$ cat src/rtl/pipeline_stall_controller_if.sv
// Stall/flush control bundle between the hazard sources and the pipeline registers.
//   Hazard side (driven by master): load_use_hazard, ex_branch_taken, ex_mdu_op,
//     ex_mdu_is_div, mem_req, mem_ready
//   Control side (driven by slave): per-stage *_write / *_flush, pc_write,
//     mdu_start, mdu_busy
interface pipeline_stall_controller_if;
  logic load_use_hazard;
  logic ex_branch_taken;
  logic ex_mdu_op;
  logic ex_mdu_is_div;
  logic mem_req;
  logic mem_ready;

  logic pc_write;
  logic if_id_write;
  logic if_id_flush;
  logic id_ex_write;
  logic id_ex_flush;
  logic ex_mem_write;
  logic ex_mem_flush;
  logic mem_wb_write;
  logic mem_wb_flush;
  logic mdu_start;
  logic mdu_busy;

  // Stall controller side
  modport slave (
    input  load_use_hazard, ex_branch_taken, ex_mdu_op, ex_mdu_is_div,
           mem_req, mem_ready,
    output pc_write, if_id_write, if_id_flush, id_ex_write, id_ex_flush,
           ex_mem_write, ex_mem_flush, mem_wb_write, mem_wb_flush,
           mdu_start, mdu_busy
  );

  // Pipeline / hazard-detection side
  modport master (
    output load_use_hazard, ex_branch_taken, ex_mdu_op, ex_mdu_is_div,
           mem_req, mem_ready,
    input  pc_write, if_id_write, if_id_flush, id_ex_write, id_ex_flush,
           ex_mem_write, ex_mem_flush, mem_wb_write, mem_wb_flush,
           mdu_start, mdu_busy
  );
endinterface

$ cat src/rtl/pipeline_stall_controller.sv
// Central stall/flush sequencer for the 5-stage pipeline.
// Merges load-use, taken-branch, multi-cycle MDU and data-memory wait events
// into per-stage register enables/bubble controls and the MDU start pulse.
// Outputs are Mealy (combinational from state and inputs).
//   clk   : pipeline clock, rising edge
//   reset : asynchronous, active-high; forces all writes 0 and all flushes 1
//   bus   : slave side of pipeline_stall_controller_if
module pipeline_stall_controller #(
  parameter int unsigned MUL_CYCLES = 3,
  parameter int unsigned DIV_CYCLES = 33,
  parameter int unsigned CNT_W      = 6
) (
  input  logic                         clk,
  input  logic                         reset,
  pipeline_stall_controller_if.slave   bus
);

  localparam logic [1:0] RUN      = 2'd0;
  localparam logic [1:0] MEM_WAIT = 2'd1;
  localparam logic [1:0] MDU_WAIT = 2'd2;

  // First cycle is spent in RUN, the last in MDU_WAIT with cnt == 0.
  localparam logic [CNT_W-1:0] MUL_LOAD = CNT_W'(MUL_CYCLES - 2);
  localparam logic [CNT_W-1:0] DIV_LOAD = CNT_W'(DIV_CYCLES - 2);

  logic [1:0]       state_q, state_d;
  logic [CNT_W-1:0] cnt_q, cnt_d;

  logic pc_write, if_id_write, if_id_flush, id_ex_write, id_ex_flush;
  logic ex_mem_write, ex_mem_flush, mem_wb_write, mem_wb_flush;
  logic mdu_start, mdu_busy;

  // State and MDU counter registers
  always_ff @(posedge clk or posedge reset) begin
    if (reset) begin
      state_q <= RUN;
      cnt_q   <= '0;
    end else begin
      state_q <= state_d;
      cnt_q   <= cnt_d;
    end
  end

  // Next-state and Mealy output logic
  always_comb begin
    state_d      = state_q;
    cnt_d        = cnt_q;
    pc_write     = 1'b1;
    if_id_write  = 1'b1;
    if_id_flush  = 1'b0;
    id_ex_write  = 1'b1;
    id_ex_flush  = 1'b0;
    ex_mem_write = 1'b1;
    ex_mem_flush = 1'b0;
    mem_wb_write = 1'b1;
    mem_wb_flush = 1'b0;
    mdu_start    = 1'b0;
    mdu_busy     = 1'b0;

    if (reset) begin
      // Hold every stage and bubble everything while reset is applied
      state_d      = RUN;
      cnt_d        = '0;
      pc_write     = 1'b0;
      if_id_write  = 1'b0;
      id_ex_write  = 1'b0;
      ex_mem_write = 1'b0;
      mem_wb_write = 1'b0;
      if_id_flush  = 1'b1;
      id_ex_flush  = 1'b1;
      ex_mem_flush = 1'b1;
      mem_wb_flush = 1'b1;
    end else begin
      case (state_q)
        RUN: begin
          if (bus.mem_req && !bus.mem_ready) begin
            // Memory stall freezes everything up to MEM; WB gets a bubble
            pc_write     = 1'b0;
            if_id_write  = 1'b0;
            id_ex_write  = 1'b0;
            ex_mem_write = 1'b0;
            mem_wb_flush = 1'b1;
            state_d      = MEM_WAIT;
          end else if (bus.ex_mdu_op) begin
            // Launch the MDU; front end holds, MEM receives bubbles
            mdu_start    = 1'b1;
            pc_write     = 1'b0;
            if_id_write  = 1'b0;
            id_ex_write  = 1'b0;
            ex_mem_flush = 1'b1;
            cnt_d        = bus.ex_mdu_is_div ? DIV_LOAD : MUL_LOAD;
            state_d      = MDU_WAIT;
          end else if (bus.ex_branch_taken) begin
            // Redirect: squash the two younger instructions
            if_id_flush  = 1'b1;
            id_ex_flush  = 1'b1;
          end else if (bus.load_use_hazard) begin
            // Hold PC and IF/ID one cycle, insert a bubble into EX
            pc_write     = 1'b0;
            if_id_write  = 1'b0;
            id_ex_flush  = 1'b1;
          end
        end

        MEM_WAIT: begin
          if (!bus.mem_ready) begin
            pc_write     = 1'b0;
            if_id_write  = 1'b0;
            id_ex_write  = 1'b0;
            ex_mem_write = 1'b0;
            mem_wb_flush = 1'b1;
          end else begin
            state_d      = RUN;
          end
        end

        MDU_WAIT: begin
          mdu_busy = 1'b1;
          if (cnt_q != '0) begin
            pc_write     = 1'b0;
            if_id_write  = 1'b0;
            id_ex_write  = 1'b0;
            ex_mem_flush = 1'b1;
            cnt_d        = cnt_q - CNT_W'(1);
          end else begin
            // Final MDU cycle: result leaves EX with everything advancing
            state_d      = RUN;
          end
        end

        default: begin
          state_d = RUN;
          cnt_d   = '0;
        end
      endcase
    end
  end

  assign bus.pc_write     = pc_write;
  assign bus.if_id_write  = if_id_write;
  assign bus.if_id_flush  = if_id_flush;
  assign bus.id_ex_write  = id_ex_write;
  assign bus.id_ex_flush  = id_ex_flush;
  assign bus.ex_mem_write = ex_mem_write;
  assign bus.ex_mem_flush = ex_mem_flush;
  assign bus.mem_wb_write = mem_wb_write;
  assign bus.mem_wb_flush = mem_wb_flush;
  assign bus.mdu_start    = mdu_start;
  assign bus.mdu_busy     = mdu_busy;

endmodule

$ cat src/flat_wrapper.sv
// flat-port wrapper written by rule: the top's interface ports become plain ports
module pipeline_stall_controller_flat 
#(
  parameter int unsigned MUL_CYCLES = 3,
  parameter int unsigned DIV_CYCLES = 33,
  parameter int unsigned CNT_W      = 6
)
  (clk, reset, bus_load_use_hazard, bus_ex_branch_taken, bus_ex_mdu_op, bus_ex_mdu_is_div, bus_mem_req, bus_mem_ready, bus_pc_write, bus_if_id_write, bus_if_id_flush, bus_id_ex_write, bus_id_ex_flush, bus_ex_mem_write, bus_ex_mem_flush, bus_mem_wb_write, bus_mem_wb_flush, bus_mdu_start, bus_mdu_busy);
  pipeline_stall_controller_if bus_i ();
  input  logic clk;
  input  logic reset;
  input wire logic [$bits(bus_i.load_use_hazard)-1:0] bus_load_use_hazard;
  input wire logic [$bits(bus_i.ex_branch_taken)-1:0] bus_ex_branch_taken;
  input wire logic [$bits(bus_i.ex_mdu_op)-1:0] bus_ex_mdu_op;
  input wire logic [$bits(bus_i.ex_mdu_is_div)-1:0] bus_ex_mdu_is_div;
  input wire logic [$bits(bus_i.mem_req)-1:0] bus_mem_req;
  input wire logic [$bits(bus_i.mem_ready)-1:0] bus_mem_ready;
  output wire logic [$bits(bus_i.pc_write)-1:0] bus_pc_write;
  output wire logic [$bits(bus_i.if_id_write)-1:0] bus_if_id_write;
  output wire logic [$bits(bus_i.if_id_flush)-1:0] bus_if_id_flush;
  output wire logic [$bits(bus_i.id_ex_write)-1:0] bus_id_ex_write;
  output wire logic [$bits(bus_i.id_ex_flush)-1:0] bus_id_ex_flush;
  output wire logic [$bits(bus_i.ex_mem_write)-1:0] bus_ex_mem_write;
  output wire logic [$bits(bus_i.ex_mem_flush)-1:0] bus_ex_mem_flush;
  output wire logic [$bits(bus_i.mem_wb_write)-1:0] bus_mem_wb_write;
  output wire logic [$bits(bus_i.mem_wb_flush)-1:0] bus_mem_wb_flush;
  output wire logic [$bits(bus_i.mdu_start)-1:0] bus_mdu_start;
  output wire logic [$bits(bus_i.mdu_busy)-1:0] bus_mdu_busy;
  assign bus_i.load_use_hazard = bus_load_use_hazard;
  assign bus_i.ex_branch_taken = bus_ex_branch_taken;
  assign bus_i.ex_mdu_op = bus_ex_mdu_op;
  assign bus_i.ex_mdu_is_div = bus_ex_mdu_is_div;
  assign bus_i.mem_req = bus_mem_req;
  assign bus_i.mem_ready = bus_mem_ready;
  assign bus_pc_write = bus_i.pc_write;
  assign bus_if_id_write = bus_i.if_id_write;
  assign bus_if_id_flush = bus_i.if_id_flush;
  assign bus_id_ex_write = bus_i.id_ex_write;
  assign bus_id_ex_flush = bus_i.id_ex_flush;
  assign bus_ex_mem_write = bus_i.ex_mem_write;
  assign bus_ex_mem_flush = bus_i.ex_mem_flush;
  assign bus_mem_wb_write = bus_i.mem_wb_write;
  assign bus_mem_wb_flush = bus_i.mem_wb_flush;
  assign bus_mdu_start = bus_i.mdu_start;
  assign bus_mdu_busy = bus_i.mdu_busy;
  pipeline_stall_controller #(.MUL_CYCLES(MUL_CYCLES), .DIV_CYCLES(DIV_CYCLES), .CNT_W(CNT_W)) u_core (.clk(clk), .reset(reset), .bus(bus_i));
endmodule
$ cat config.mk
export PLATFORM = ihp-sg13g2
export DESIGN_NAME = pipeline_stall_controller_flat
export DESIGN_NICKNAME = d
export VERILOG_FILES = /design/src/rtl/pipeline_stall_controller_if.sv /design/src/rtl/pipeline_stall_controller.sv /design/src/flat_wrapper.sv
export SDC_FILE = /design/constraint.sdc
export NUM_CORES = 1
export LEC_CHECK = 0
export BUFFER_PORTS_ARGS = -buffer_cell sg13g2_buf_1
export CAP_MARGIN = 40
export CORE_AREA = 17 17 80 83
export DETAILED_ROUTE_END_ITERATION = 12
export DIE_AREA = 0 0 97 100
export PLACE_DENSITY = 0.51
export SYNTH_ARGS = -nofsm -noshare
export SYNTH_HDL_FRONTEND = slang
export SYNTH_SLANG_ARGS = --single-unit
$ cat constraint.sdc
create_clock -name clk -period 1.4 [get_ports clk]
set_input_delay 0.14 -clock clk [delete_from_list [all_inputs] [get_ports clk]]
set_output_delay 0.14 -clock clk [all_outputs]
set_load 0.01 [all_outputs]
==> results.json, run 1 <==
{
  "io_buffers": 18,
  "coreArea_mm2": 0.00377,
  "antenna-diode-count": 0,
  "gr-total-overflow": 0,
  "outcome": "completed",
  "drive_above_1_share_pct": 11.0,
  "ys_types": 26,
  "powerDensity_mw_per_mm2": 475,
  "hold_viol": 0,
  "multiInputGateArea_um2": 606,
  "cts_buffer_depth": 2,
  "root_buffer": "buf_2",
  "htree_levels": 1,
  "synthFlopType": "dfrbpq_1",
  "area_delta_synth_final_pct": 14.5,
  "worstSetupPathType": "flip-flop to output port",
  "cp_num_cells": 6,
  "fin_util_pct": 32.7,
  "synthTopCellsByCount": "9 x inv_1, 8 x dfrbpq_1, 8 x nand4_1",
  "ys_warn_count": 1,
  "reg2reg_slack_ns": 0.37,
  "tapCellCount": 0,
  "r2r_cells": 5,
  "cp_slowest_cell": "dfrbpq_1",
  "cp_data_required_time_ns": 1.26,
  "cp_top_family": "simple AND/OR/NAND/NOR gates",
  "netlist_top_cells_area": "dfrbpq_1 36%, nand4_1 8.1%, o21ai_1 5.9%",
  "min_period_ns": 1.22,
  "synth_top_cell_area_share_pct": 36.4,
  "die_h_um": 100,
  "end_kind": "output port",
  "grt_pass1_vias": 626,
  "min_path_type": "input port to flip-flop",
  "die_w_um": 97,
  "relSlewSlack_pct": 91.0,
  "syn_inst": 77,
  "setup_violations": 0,
  "vdd_drop_max_v": 0.00137,
  "cp_slowest_stage_delay_ns": 0.24,
  "dr.first_iter.drc_count": 52,
  "min_path_cells": 3,
  "grt_usage_pct": 3.50,
  "filler_cell_count": 260,
  "wl_per_cell_um": 22.6,
  "yosysSeqAreaShare_pct": 36.4,
  "synth_area_mm2": 0.00108,
  "dr.pass1.iters": 4,
  "cts_tree": "built",
  "boundaryPins": 19,
  "arrival_ns": 1.08,
  "cts_setup_buffers": 0,
  "setup_tns_ns": 0,
  "period_share_pct": 87.0,
  "cts_repair_resize_count": 0,
  "drc": 0,
  "nNetsFinal": 110,
  "wirelength_mm": 2.26,
  "clock_latency_ns": 0.15,
  "synth_fp_nets": 85,
  "antenna_found_initial": 0,
  "cts_made_buffers": 3,
  "crit_fanout": 6,
  "drv_fanout": 0,
  "vias": 618,
  "cp_cell_sequence": "buf_1, nor3_1, and2_1, a21o_1, a21o_1, buf_1",
  "row_count": 16,
  "cap_violations": 0,
  "worst-path-buf-inv": 2,
  "synth_top_area_cell": "dfrbpq_1",
  "clk_pin_slew_ns": 0.05,
  "p_leak_nw": 162,
  "start_kind": "flip-flop",
  "rsz0062_at_grt": "false",
  "start_util_pct": 28.6,
  "dp_hpwl_mm": 1.87,
  "ys_ff_latch": 8,
  "grt_max_degree": 9,
  "die_area_mm2": 0.00970,
  "regArea_um2": 392,
  "antenna_left": 0,
  "grt_first_pass_wirelength_mm": 3.74,
  "slew_viol_final": 0,
  "synth.avg_cell_area_um2": 14.0,
  "holdBufCountCts": 0,
  "yosysMostFrequentCell": "inv_1",
  "clock.fmax_mhz": 821,
  "clock-sinks": 8,
  "vias_per_cell": 6.18,
  "gp_congestion": 0.555,
  "finClkSkew_ns": 0.00306,
  "tightest_slew_ns": 0.224
}
power breakdown:
| part | switching (W) | internal (W) |
|---|---|---|
| clock | 0.0000491 | 0.0000424 |
| sequential | 0.0000158 | 0.000337 |
| combinational | 0.0000799 | 0.0000612 |
path summary, 6_finish.rpt:
| kind | from | to |
|---|---|---|
| setup / recovery | u_core.state_q[1]$_DFFE_PP0P_ | bus_id_ex_flush |
| hold / removal | bus_mem_ready | u_core.state_q[0]$_DFFE_PP0P_ |
| setup reg to reg | u_core.state_q[1]$_DFFE_PP0P_ | u_core.cnt_q[1]$_DFFE_PP0P_ |
| hold reg to reg | u_core.cnt_q[5]$_DFFE_PP0P_ | u_core.cnt_q[5]$_DFFE_PP0P_ |
| max in group asynchronous | reset | u_core.cnt_q[5]$_DFFE_PP0P_ |
| min in group asynchronous | reset | u_core.state_q[0]$_DFFE_PP0P_ |
area by class of cell:
type	count	area share, %
clock buffers	3	2.21
inverters	9	3.97
multi-input cells	58	49.1
flip-flops and latches	8	31.8
repair buffers	22	12.9
worst min-delay path: stages:
cell,delay [ns]
buf_1,0.07
nor3_1,0.05
and2_1,0.07
sequential cells by signal, summed over array words and instances (netlist names):
name / count
u_core.cnt_q: 6
u_core.state_q: 2
per-layer routing:
| metal | part of all wire (%) | GRT usage [%] | vias up | wire length (um) |
|---|---|---|---|---|
| Metal4 | 1.4 | 0 | 0 | 31 |
| Metal5 | 0 | 0 | - | 0 |
| Metal2 | 51 | 8.95 | 281 | 1140 |
| Metal3 | 48 | 5.55 | 10 | 1080 |
| Metal1 | - | - | 327 | - |
logic make-up after synthesis:
logic type,count (synthesis),synth area share [%]
AOI/OAI and AO/OA,16,16.0
buffers and inverters,11,7.41
DFF,8,36.4
and+or+nand+nor,42,40.2
cells in the final DEF (no fill, tap or decap), types with 4 or more instances in the layout:
| cell type | n |
|---|---|
| a21o_1 | 4 |
| and2_1 | 4 |
| buf_1 | 22 |
| dfrbpq_1 | 8 |
| inv_1 | 9 |
| nand3_1 | 4 |
| nand4_1 | 8 |
| nor2_1 | 5 |
| o21ai_1 | 7 |
metrics by stage:
step / total power, W / cell area (um2) / instances / hold slack [ns] / setup WS (ns)
after CTS: 0.000590 / 1230 / 100 / 0.218 / 0.178
after floorplan: 0.000458 / 1080 / 77 / 0.198 / 0.447
after global routing: 0.000619 / 1230 / 100 / 0.225 / 0.0730
after detailed placement: 0.000499 / 1210 / 97 / 0.301 / 0.367
final: 0.000586 / 1230 / 100 / 0.218 / 0.182
after global placement: 0.000499 / 1210 / 97 / 0.307 / 0.368
Power figures use the tool's default switching activity.
==> run 2: changes to the inputs <==
- ABC_AREA: unset -> 1
- PLACE_DENSITY: 0.51 -> 0.52
==> run 2 against run 1 <==
  * Global-route usage increased by 0.12 points
  * Sequential power is 5% higher
  * Hold slack gained 0.089 ns
  * Clock-buffer cell count unchanged
  * Clock skew fell by 0.0019 ns
  * Power grew 13%
  * Routed wire length increased by 7.7%
  * Register-to-register slack lost 0.29 ns
  * Maximum frequency down 8.0%
  * Critical endpoint is now u_core.cnt_q[4]$_DFFE_PP0P_
==> results.json, run 2 <==
{
  "gr-total-overflow": 0,
  "start_util_pct": 29.6,
  "min_period_ns": 1.32,
  "vdd_drop_max_v": 0.00260,
  "synth_top_area_cell": "dfrbpq_1",
  "die_w_um": 97,
  "coreArea_mm2": 0.00377,
  "cts_tree": "built",
  "crit_start": "u_core.cnt_q[0]$_DFFE_PP0P_",
  "hold_viol": 0,
  "fin_cells": 130,
  "crit_fanout": 4,
  "dp_cells": 119,
  "synthFlopType": "dfrbpq_1",
  "dr.first_iter.drc_count": 74,
  "grt_use_metal2_pct": 10.5,
  "drive_above_1_share_pct": 5.38,
  "antenna_found_initial": 0,
  "grt_pass1_vias": 646,
  "row_count": 16,
  "drc": 0,
  "grt_usage_pct": 3.62,
  "synthTopCellsByCount": "30 x nand2_1, 12 x inv_1, 12 x nand3_1",
  "tapCellCount": 0,
  "cts_buffer_depth": 2,
  "min_path_type": "input port to flip-flop",
  "slew_viol_final": 0,
  "filler_cell_count": 265,
  "synth_compound_area_share_pct": 8.77,
  "largest_register_ffs": 6,
  "ys_types": 18,
  "powerDensity_mw_per_mm2": 490,
  "reg2reg_from": "u_core.cnt_q[0]$_DFFE_PP0P_",
  "yosysSeqAreaShare_pct": 35.1,
  "syn_inst": 98,
  "tightest_slew_ns": 0.191,
  "worstSetupPathType": "flip-flop to flip-flop",
  "clock-sinks": 8,
  "nNetsFinal": 140,
  "yosys.area_share.simple_pct": 46.4,
  "muxShareOfSynthArea_pct": 0,
  "synth_area_mm2": 0.00112,
  "end_kind": "flip-flop",
  "hold_slack_ns": 0.306,
  "period_share_pct": 94.6,
  "synth_top_cell_area_share_pct": 35.1,
  "synth_comb_area_leader": "simple AND/OR/NAND/NOR gates",
  "cts_setup_buffers": 0,
  "p_leak_nw": 152,
  "relSlewSlack_pct": 92.4,
  "start_kind": "flip-flop",
  "arrival_ns": 1.36,
  "vias": 684,
  "grt_first_pass_wirelength_mm": 3.70,
  "rsz0062_at_grt": "true",
  "cts_made_buffers": 3,
  "wl_per_cell_um": 18.7,
  "synth.avg_cell_area_um2": 11.4,
  "biggestRegsByFlops": "u_core.cnt_q: 6 flops, u_core.state_q: 2 flops",
  "ys_ff_latch": 8,
  "outcome": "completed",
  "boundaryPins": 19,
  "drv_fanout": 0,
  "dr.pass1.iters": 4,
  "metal3_usage_pct": 4.82,
  "netlist_top_cells_area": "dfrbpq_1 35%, nand2_1 19%, nand3_1 9.7%",
  "synth-xor-area-share_pct": 2.60,
  "dp_hpwl_mm": 1.92,
  "setup_violations": 0,
  "yosysMostFrequentCell": "nand2_1",
  "top_register": "u_core.cnt_q",
  "antenna_left": 0,
  "pre_cts_slack_ns": 0.192,
  "holdCritStartpoint": "bus_ex_mdu_is_div",
  "clock_latency_ns": 0.15,
  "area_delta_synth_final_pct": 21.3,
  "holdBufCountCts": 0,
  "final_common_cell": "buf_1",
  "final_cell_mix": "31 x buf_1, 30 x nand2_1, 12 x inv_1, 12 x nand3_1, 11 x nor2_1",
  "root_buffer": "buf_2",
  "cap_violations": 0,
  "ys_warn_count": 1,
  "wirelength_mm": 2.43,
  "grt_max_degree": 9,
  "cp_data_required_time_ns": 1.43,
  "vias_per_cell": 5.26,
  "multiInputGateArea_um2": 646,
  "cts_repair_resize_count": 0,
  "use_metal4_pct": 0,
  "finClkSkew_ns": 0.00120,
  "worst_slack_ns": 0.0760,
  "gp_congestion": 0.473,
  "synth_fp_nets": 106,
  "clock.fmax_mhz": 755,
  "htree_levels": 1,
  "die_h_um": 100,
  "gr-max-usage-layer": "Metal2",
  "die_area_mm2": 0.00970,
  "antenna-diode-count": 0,
  "regArea_um2": 392,
  "clk_pin_slew_ns": 0.05,
  "io_buffers": 18
}
-- run 2: cell count changes after synthesis, sizes merged, moves of 2 or more --
cell | previous run | this run
a21oi | 4 | 2
nand3b | 2 | 0
inv | 9 | 12
and2 | 5 | 0
or2 | 2 | 0
nor3 | 3 | 1
nand3 | 4 | 12
nor4 | 2 | 0
a21o | 4 | 2
nand4 | 8 | 2
nand2 | 2 | 32
nor2 | 5 | 12
-- run 2: report_power, final --
group	switching (W)	total, W	internal, W
registers	0.0000205	0.000369	0.000348
logic	0.000118	0.000204	0.0000864
clock network	0.0000491	0.0000916	0.0000424
-- run 2: path summary, 6_finish.rpt --
| check | to | slack, ns | depth (start not counted) |
|---|---|---|---|
| max reg2reg | u_core.cnt_q[4]$_DFFE_PP0P_ | 0.08 | 14 |
| min in group asynchronous | u_core.cnt_q[5]$_DFFE_PP0P_ | 0.42 | 2 |
| min reg2reg | u_core.cnt_q[3]$_DFFE_PP0P_ | 0.34 | 2 |
| max in group asynchronous | u_core.cnt_q[4]$_DFFE_PP0P_ | 0.65 | 4 |
| min | u_core.cnt_q[1]$_DFFE_PP0P_ | 0.31 | 5 |
| max | u_core.cnt_q[4]$_DFFE_PP0P_ | 0.08 | 14 |
-- run 2: area by class of cell --
| type | count | share of cell area (%) |
|---|---|---|
| inverters | 12 | 4.82 |
| multi-input cells | 76 | 47.7 |
| repair buffers | 31 | 16.6 |
| flip-flops and latches | 8 | 28.9 |
| clock buffers | 3 | 2.01 |
-- run 2: worst max-delay path: stages, from the launching register on --
cell and delay [ns]:
dfrbpq_1 0.22, nor2_2 0.11, nand3_1 0.16, buf_1 0.10
buf_1 0.06, buf_1 0.06, buf_1 0.06, buf_1 0.07
buf_1 0.07, nand2_1 0.04, nand2_1 0.05, nand2_1 0.04
nand2_1 0.06, nand2_1 0.05, nand2_1 0.06
-- run 2: routing by layer --
metal	share of wire (%)	wire length (um)
Metal2	60	1460
Metal3	36	880
Metal4	3.6	88
Metal5	0	0
-- run 2: stage by stage --
| step | setup TNS (ns) | util, % | cell area (um2) | total power, W |
|---|---|---|---|---|
| 2_1_floorplan | 0 | - | 1120 | 0.000494 |
| 3_3_place_gp | 0 | 33.7 | 1270 | 0.000549 |
| 3_5_place_dp | 0 | 33.7 | 1270 | 0.000549 |
| 4_1_cts | 0 | 34.4 | 1300 | 0.000637 |
| 5_1_grt | -0.0552 | 35.9 | 1360 | 0.000702 |
| 6_report | 0 | 35.9 | 1360 | 0.000665 |
-- run 2: kinds of logic after synthesis --
| family | count (synthesis) |
|---|---|
| compound gates | 10 |
| xor+xnor | 2 |
| buf+inv | 14 |
| flops | 8 |
| simple gates | 64 |
==> run 3: changes to the inputs <==
- PLACE_DENSITY: 0.52 -> 0.45
==> run 3 against run 2 <==
  * Core utilization shrank 1.6 points
  * Final area shrank 4.6%
  * Clock-buffer cell count is the same
  * Critical endpoint is now bus_if_id_write
  * Highest routed layer unchanged
==> results.json, run 3 (same netlist as run 2, synthesis figures left out) <==
{
  "htree_levels": 1,
  "final_cell_mix": "30 x nand2_1, 22 x buf_1, 12 x inv_1, 12 x nand3_1, 10 x nor2_1",
  "boundaryPins": 19,
  "cts_made_buffers": 3,
  "antenna_left": 0,
  "biggestRegsByFlops": "u_core.cnt_q: 6 flops, u_core.state_q: 2 flops",
  "drc": 0,
  "crit_fanout": 4,
  "clock-sinks": 8,
  "grt_usage_pct": 3.69,
  "p_sw_w": 0.000170,
  "row_count": 16,
  "vias": 616,
  "cp_slowest_cell": "dfrbpq_1",
  "wl_per_cell_um": 19.0,
  "cap_violations": 0,
  "dr.first_iter.drc_count": 16,
  "worst_slack_ns": 0.139,
  "outcome": "completed",
  "die_h_um": 100,
  "end_kind": "output port",
  "arrival_ns": 1.12,
  "top_register": "u_core.cnt_q",
  "p_seq_share_pct": 58.7,
  "min_path_type": "input port to flip-flop",
  "cp_cell_sequence": "nor2_2, nand3_1, nor2b_2, nand3_1, o21ai_1, nor2_1, nor2_1, buf_1",
  "nNetsFinal": 131,
  "die_area_mm2": 0.00970,
  "cts_buffer_depth": 2,
  "largest_register_ffs": 6,
  "rsz0062_at_grt": "false",
  "relSlewSlack_pct": 92.7,
  "wirelength_mm": 2.31,
  "pre_cts_slack_ns": 0.199,
  "switching_share_pct": 27.0,
  "final_common_cell": "nand2_1",
  "period_share_pct": 90.1,
  "hold_viol": 0,
  "clock.fmax_mhz": 793,
  "hold_slack_ns": 0.308,
  "grt_first_pass_wirelength_mm": 3.72,
  "p_leak_nw": 153,
  "gp_congestion": 0.454,
  "cp_slowest_stage_delay_ns": 0.21,
  "root_buffer": "buf_2",
  "die_w_um": 97,
  "power.internal_w": 0.000459,
  "powerDensity_mw_per_mm2": 486,
  "antenna_found_initial": 0,
  "cp_data_required_time_ns": 1.26,
  "area_delta_synth_final_pct": 15.7,
  "slew_viol_final": 0,
  "gr-total-overflow": 0,
  "start_util_pct": 29.6,
  "vdd_drop_max_v": 0.00370,
  "tapCellCount": 0,
  "start_kind": "flip-flop",
  "tightest_slew_ns": 0.184,
  "dp_hpwl_mm": 1.99,
  "drive_above_1_share_pct": 6.61,
  "clk_pin_slew_ns": 0.04,
  "antenna-diode-count": 0,
  "worstSetupPathType": "flip-flop to output port",
  "setup_tns_ns": 0,
  "dr.pass1.iters": 4,
  "power.total_w": 0.000629,
  "drv_fanout": 0,
  "fin_util_pct": 34.3,
  "grt_max_degree": 9,
  "p_clk_share_pct": 13.7,
  "setup_violations": 0,
  "pwr-share-comb_pct": 27.6,
  "grt_pass1_vias": 616,
  "coreArea_mm2": 0.00377,
  "io_buffers": 18,
  "min_path_cells": 5,
  "vias_per_cell": 5.09,
  "cts_tree": "built",
  "finClkSkew_ns": 0.000903,
  "r2r_cells": 10,
  "clock_latency_ns": 0.15,
  "min_period_ns": 1.26
}
run 3: changes by cell type in the layout (fill, tap and decap cells not counted), sizes merged:
cell / change
buf: -9
run 3: area by class of cell:
type / instances / area (um2)
Timing Repair Buffer: 22 / 160
Clock buffer: 3 / 27.2
Multi-Input combinational cell: 76 / 650
Fill cell: 281 / 2480
Sequential cell: 8 / 392
Inverter: 12 / 65.3
run 3: worst paths after layout:
| path | start | endpoint | slack [ns] |
|---|---|---|---|
| max | u_core.cnt_q[0]$_DFFE_PP0P_ | bus_if_id_write | 0.14 |
| min in group asynchronous | reset | u_core.cnt_q[5]$_DFFE_PP0P_ | 0.58 |
| min reg2reg | u_core.cnt_q[5]$_DFFE_PP0P_ | u_core.cnt_q[5]$_DFFE_PP0P_ | 0.32 |
| max reg2reg | u_core.cnt_q[0]$_DFFE_PP0P_ | u_core.cnt_q[1]$_DFFE_PP0P_ | 0.18 |
| max in group asynchronous | reset | u_core.cnt_q[4]$_DFFE_PP0P_ | 0.77 |
| min | bus_ex_mdu_is_div | u_core.cnt_q[1]$_DFFE_PP0P_ | 0.31 |
run 3: repair_timing:
action                     4_1_cts  5_1_grt
hold endpoints to repair         0        0
setup endpoints to repair        0        4
gates resized for setup          0        1
hold buffers                     0        0
setup buffers                    0        1
run 3: worst max-delay path: cells and delay by family (launching register included):
kind | cells | cell delay (ns)
buf+inv | 1 | 0.11
compound gates | 1 | 0.08
simple gates | 6 | 0.58
flops | 1 | 0.21
run 3: stage by stage:
step | cells | cell area, um2
after floorplan | 98 | 1120
after global placement | 117 | 1260
after detailed placement | 117 | 1260
after CTS | 120 | 1280
after global routing | 121 | 1290
final | 121 | 1290
run 3: metal layers:
metal,GRT usage [%],vias up,wire length (um)
Metal1,-,363,-
Metal4,0,0,13
Metal5,0,-,0
Metal3,4.86,4,838
Metal2,10.8,249,1450
run 3: power groups by stage:
stage / Combinational, W / Sequential (W) / Clock [W]
floorplan: 0.000128 / 0.000366 / 0
global placement: 0.000175 / 0.000374 / 0
detailed placement: 0.000174 / 0.000374 / 0
CTS: 0.000175 / 0.000369 / 0.0000908
global route: 0.000199 / 0.000372 / 0.000101
finish: 0.000174 / 0.000369 / 0.0000862
